==> src/rtl/vga_ram_loader.sv <==
// Frame-synchronous scanner copying registers, imem and dmem words into
// the VGA display RAM write ports, one read issued per pixel clock.
//
// Ports:
//   clk, rst (async, active low), frame_tick, freeze
//   reg/imem/dmem_rd_addr out, reg/imem/dmem_rd_data in
//   reg/instr/data_mem_{data,addr,enable} out
//   busy, frame_done out
module vga_ram_loader #(
  parameter int          REG_COUNT    = 32,
  parameter int          INSTR_WORDS  = 92,
  parameter int          DATA_WORDS   = 92,
  parameter logic [31:0] INSTR_BASE   = 32'h0000_0000,
  parameter logic [31:0] DATA_BASE    = 32'h0000_0000,
  parameter int          READ_LATENCY = 1
) (
  input  logic        clk,
  input  logic        rst,
  input  logic        frame_tick,
  input  logic        freeze,
  output logic [4:0]  reg_rd_addr,
  input  logic [31:0] reg_rd_data,
  output logic [31:0] imem_rd_addr,
  input  logic [31:0] imem_rd_data,
  output logic [31:0] dmem_rd_addr,
  input  logic [31:0] dmem_rd_data,
  output logic [31:0] reg_mem_data,
  output logic [4:0]  reg_mem_addr,
  output logic        reg_mem_enable,
  output logic [31:0] instr_mem_data,
  output logic [6:0]  instr_mem_addr,
  output logic        instr_mem_enable,
  output logic [31:0] data_mem_data,
  output logic [6:0]  data_mem_addr,
  output logic        data_mem_enable,
  output logic        busy,
  output logic        frame_done
);

  typedef enum logic [2:0] {
    IDLE,
    SCAN_REG,
    SCAN_INSTR,
    SCAN_DATA,
    DRAIN,
    DONE
  } state_t;

  localparam logic [1:0] SRC_REG   = 2'd0;
  localparam logic [1:0] SRC_INSTR = 2'd1;
  localparam logic [1:0] SRC_DATA  = 2'd2;

  localparam logic [6:0] REG_LAST   = 7'(REG_COUNT - 1);
  localparam logic [6:0] INSTR_LAST = 7'(INSTR_WORDS - 1);
  localparam logic [6:0] DATA_LAST  = 7'(DATA_WORDS - 1);
  localparam logic [6:0] DRAIN_LAST = 7'(READ_LATENCY);

  typedef struct packed {
    logic       v;
    logic [1:0] src;
    logic [6:0] idx;
  } tag_t;

  state_t      state_q;
  state_t      state_d;
  logic [6:0]  idx_q;
  logic        pend_q;
  logic        req;
  logic        start;
  logic        iss_reg;
  logic        iss_instr;
  logic        iss_data;
  logic [31:0] instr_cur;
  logic [31:0] data_cur;
  logic [4:0]  reg_addr_q;
  logic [31:0] imem_addr_q;
  logic [31:0] dmem_addr_q;
  tag_t        tag_in;
  tag_t        tag_out;
  tag_t        tag_q [READ_LATENCY];

  assign req     = frame_tick & ~freeze;
  assign start   = (state_d == SCAN_REG) &&
                   (state_q != SCAN_REG);
  assign tag_out = tag_q[READ_LATENCY-1];

  always_ff @(posedge clk or negedge rst) begin
    if (!rst) state_q <= IDLE;
    else      state_q <= state_d;
  end

  always_comb begin
    state_d = state_q;
    unique case (state_q)
      IDLE: if (req) state_d = SCAN_REG;
      SCAN_REG:
        if (idx_q == REG_LAST) state_d = SCAN_INSTR;
      SCAN_INSTR:
        if (idx_q == INSTR_LAST) state_d = SCAN_DATA;
      SCAN_DATA:
        if (idx_q == DATA_LAST) state_d = DRAIN;
      DRAIN:
        if (idx_q == DRAIN_LAST) state_d = DONE;
      DONE:
        state_d = (pend_q || req) ? SCAN_REG : IDLE;
      default: state_d = IDLE;
    endcase
  end

  always_comb begin
    iss_reg    = (state_q == SCAN_REG);
    iss_instr  = (state_q == SCAN_INSTR);
    iss_data   = (state_q == SCAN_DATA);
    busy       = iss_reg || iss_instr || iss_data ||
                 (state_q == DRAIN);
    frame_done = (state_q == DONE);
    instr_cur  = INSTR_BASE + {23'd0, idx_q, 2'b00};
    data_cur   = DATA_BASE + {23'd0, idx_q, 2'b00};
    // Idle sources keep presenting their last address.
    reg_rd_addr  = iss_reg   ? idx_q[4:0] : reg_addr_q;
    imem_rd_addr = iss_instr ? instr_cur  : imem_addr_q;
    dmem_rd_addr = iss_data  ? data_cur   : dmem_addr_q;
    tag_in.v   = iss_reg || iss_instr || iss_data;
    tag_in.idx = idx_q;
    tag_in.src = iss_reg   ? SRC_REG :
                 iss_instr ? SRC_INSTR : SRC_DATA;
  end

  always_ff @(posedge clk or negedge rst) begin
    if (!rst) begin
      idx_q            <= '0;
      pend_q           <= 1'b0;
      reg_addr_q       <= '0;
      imem_addr_q      <= '0;
      dmem_addr_q      <= '0;
      for (int i = 0; i < READ_LATENCY; i++)
        tag_q[i] <= '0;
      reg_mem_data     <= '0;
      reg_mem_addr     <= '0;
      reg_mem_enable   <= 1'b0;
      instr_mem_data   <= '0;
      instr_mem_addr   <= '0;
      instr_mem_enable <= 1'b0;
      data_mem_data    <= '0;
      data_mem_addr    <= '0;
      data_mem_enable  <= 1'b0;
    end else begin
      if (state_d != state_q || state_q == IDLE)
        idx_q <= '0;
      else
        idx_q <= idx_q + 7'd1;

      // One request can queue behind a running scan.
      if (start)
        pend_q <= 1'b0;
      else if (req && state_q != IDLE)
        pend_q <= 1'b1;

      if (iss_reg)   reg_addr_q  <= idx_q[4:0];
      if (iss_instr) imem_addr_q <= instr_cur;
      if (iss_data)  dmem_addr_q <= data_cur;

      tag_q[0] <= tag_in;
      for (int i = 1; i < READ_LATENCY; i++)
        tag_q[i] <= tag_q[i-1];

      reg_mem_enable   <= 1'b0;
      instr_mem_enable <= 1'b0;
      data_mem_enable  <= 1'b0;
      if (tag_out.v) begin
        case (tag_out.src)
          SRC_REG: begin
            reg_mem_data   <= reg_rd_data;
            reg_mem_addr   <= tag_out.idx[4:0];
            reg_mem_enable <= 1'b1;
          end
          SRC_INSTR: begin
            instr_mem_data   <= imem_rd_data;
            instr_mem_addr   <= tag_out.idx;
            instr_mem_enable <= 1'b1;
          end
          SRC_DATA: begin
            data_mem_data   <= dmem_rd_data;
            data_mem_addr   <= tag_out.idx;
            data_mem_enable <= 1'b1;
          end
          default: ;
        endcase
      end
    end
  end

endmodule

==> config.mk <==
export PLATFORM = asap7
export DESIGN_NAME = vga_ram_loader
export DESIGN_NICKNAME = d
export VERILOG_FILES = /design/src/rtl/vga_ram_loader.sv
export SDC_FILE = /design/constraint.sdc
export NUM_CORES = 1
export LEC_CHECK = 0
export ABC_AREA = 1
export BUFFER_PORTS_ARGS = -buffer_cell BUFx3_ASAP7_75t_R
export CAP_MARGIN = 20
export CORE_ASPECT_RATIO = 0.5
export CORE_MARGIN = 1.2
export CORE_UTILIZATION = 57
export CORNER = WC
export DETAILED_ROUTE_END_ITERATION = 7
export GPL_ROUTABILITY_DRIVEN = 0
export MAX_ROUTING_LAYER = M5
export PLACE_DENSITY = 0.87
export REMOVE_ABC_BUFFERS = 1
export SETUP_SLACK_MARGIN = 20.0
export SLEW_MARGIN = 15
export SYNTH_ARGS = -nofsm -noshare
export SYNTH_HDL_FRONTEND = slang
export SYNTH_SLANG_ARGS = --single-unit
==> constraint.sdc <==
# times in ps, capacitances in fF
create_clock -name clk -period 960 [get_ports clk]
set_input_delay 0 -clock clk [delete_from_list [all_inputs] [get_ports clk]]
set_output_delay 0 -clock clk [all_outputs]
set_load 0.5 [all_outputs]
==> metrics <==
crit path DAT=between 700 and 800 ps; Residual DRC=0; largest net degree at the start of global routing=between 90 and 100; Via-to-Cell Ratio=6.87; CTS Root Buffer Type=BUFx4; M2 wire length=roughly 1100 microns; VDD IR-drop max=roughly 0.0011 V; crit path kind=reg2out; Fmax=1.42 GHz; Die Y=12.8 microns; CP Max Fanout=25; Max Slew Vio Count=0; synth-to-layout area growth=60.9%; Synth cell types=28; FF-to-FF Start=tag_out[7]; Mean Syn Cell Area=0.161 sq um; DRT iter0 DRCs=roughly 330; layout cell share with drive strength beyond 1=0.487; sequential element share of the synthesized area=0.634; number of port buffers=roughly 290; Tcrit/Tclk final=0.735; Initial Util=0.582; diodes inserted=0; Clock Sinks=~210; fin nets=roughly 1900; status=finished, final reports clean; Leak Pwr=roughly 2400 nW; clock tree from TritonCTS=built; io pins=just under 300; commonest non-fill, non-tap cell in the layout=BUFx2; Mapped Area=between 100 and 150 sq um; hold path start=dmem_rd_data[7]; max_slew headroom=0.236; CP required=960 ps; Core ar.=214 sq um; H-Tree Depth=1; HP Class=in2reg; wire per inst=2.63 microns; critical path endpoint category=primary output; Hold Vio Cnt, Final=0; Worst Tran Pin Value=approximately 240 ps; Setup violations, final=0; Post-Route WL=around 4900 microns; Die ar.=about 300 sq um; Fin Setup TNS=0 ps; CP startpoint=state_q[2]; WHS=approximately 13 ps; most frequent cells in the layout=BUFx2, BUFx3, DFFASRHQNx1, TIEHIx1, NOR2x1; DP HPWL=~2000 microns; via count=around 13000; clock skew=14.4 ps; antenna viol nets, final=0; #FFs+latches synth=between 200 and 250; crit path time final=around 710 ps; FP Rows=38; cell count after synthesis=771; Clk pin slew, worst setup/hold paths=about 27 ps; chip width=around 23 microns; worst skew pair latency=148 ps; Num CTS Buffers=23; CTS Buffer Depth=3; unrepaired setup endpoints after global routing=no; vias in the first global route=approximately 10000; first-pass GRT wire length=about 5300 microns; Tot GR Track Use=0.179; maxcap violations=0; grt total ovfl=0; M3 wire length=~2500 microns; critical path launch point type=flip-flop; Initial DRT Pass Iterations=6; Routed M4 length=716 microns; power per cell area=roughly 1700 nW/um^2; Warnings, synthesis=1
[power breakdown]
group	switching (mW)	leakage, nW	internal, mW
registers	0.00290	449	0.134
clock network	0.0740	96.9	0.0786
logic	0.0242	1820	0.0317
[registers in the layout (all words and copies together) (netlist names), 3 cells and up]
register and count:
imem_addr_q 32, reg_mem_data 32, data_mem_addr 7, state_q 3, data_mem_data 32, tag_out 10, instr_mem_addr 7, idx_q 7
dmem_addr_q 32, reg_mem_addr 5, instr_mem_data 32, reg_addr_q 5
[cells in the mapped netlist, drive strengths merged]
| library cell | number | share of area |
|---|---|---|
| AO21 | 135 | 0.095 |
| NAND3 | 3 | 0.0049 |
| XNOR2 | 1 | 0.0013 |
| INV | 145 | 0.053 |
| AND3 | 6 | 0.0043 |
| TIEHI | 1 | 0.00035 |
| AND2 | 5 | 0.0040 |
| NOR3 | 10 | 0.014 |
| AOI21 | 5 | 0.0047 |
| XOR2 | 5 | 0.0064 |
| NAND2 | 11 | 0.011 |
| DFFASRHQN | 208 | 0.63 |
| BUF | 37 | 0.025 |
| OAI21 | 3 | 0.0028 |
| NOR2 | 196 | 0.14 |
[final timing paths]
path	to	slack, ps	cells past startpoint
max in group asynchronous	dmem_addr_q[12]	847	6
min in group asynchronous	data_mem_data[15]	19	6
hold reg to reg	imem_addr_q[11]	82	1
setup / recovery	imem_rd_addr[12]	254	7
setup reg to reg	instr_mem_data[17]	381	6
hold / removal	data_mem_data[7]	13	7
[cell type report]
class,count,area (sq um)
flip-flops and latches,208,78.8
repair buffers,790,62.2
multi-input cells,380,35.8
fillers,389,13.7
tie cells,208,9.10
inverters,145,6.59
clock buffers,35,5.12
well taps,76,2.22
clock inverters,2,0.233
[metrics by stage]
step / power [mW] / util / setup WS [ps] / instance area [sq um] / cells
2_1_floorplan: 0.150 / - / 281 / 130 / 941
3_3_place_gp: 0.167 / 0.742 / 439 / 159 / 1313
3_5_place_dp: 0.168 / 0.742 / 419 / 159 / 1313
4_1_cts: 0.324 / 0.860 / 280 / 184 / 1623
5_1_grt: 0.354 / 0.936 / 230 / 200 / 1844
6_report: 0.348 / 0.936 / 254 / 200 / 1844
[layer usage]
metal / GRT usage / up-vias / part of all wire
M7: - / - / 0
M4: 0.0261 / 432 / 0.15
M3: 0.322 / 1779 / 0.52
M5: 0.0544 / 0 / 0.10
M2: 0.265 / 6390 / 0.23
M6: - / 0 / 0
M1: - / 4062 / -
[kinds of logic after synthesis]
group                     share of synthesized area
AOI/OAI and AO/OA                             0.102
xor gates and xnor gates                    0.00774
buffers and inverters                        0.0775
DFF                                           0.634
other                                      0.000352
and+or+nand+nor                               0.178
[worst max-delay path, cell delays in order, from the launching register on]
cell and delay [ps]:
DFFASRHQNx1 150, INVx4 36, NOR2x2 29, NAND2x2 30
INVx2 94, BUFx2 114, NOR2x1 52, BUFx3 39
[what timing repair did]
item                      in CTS  in global routing
hold endpoints to repair     193                193
resized for setup              0                  0
setup buffers                  0                  0
hold buffers                 273                221
(Power assumes the default switching activity.)
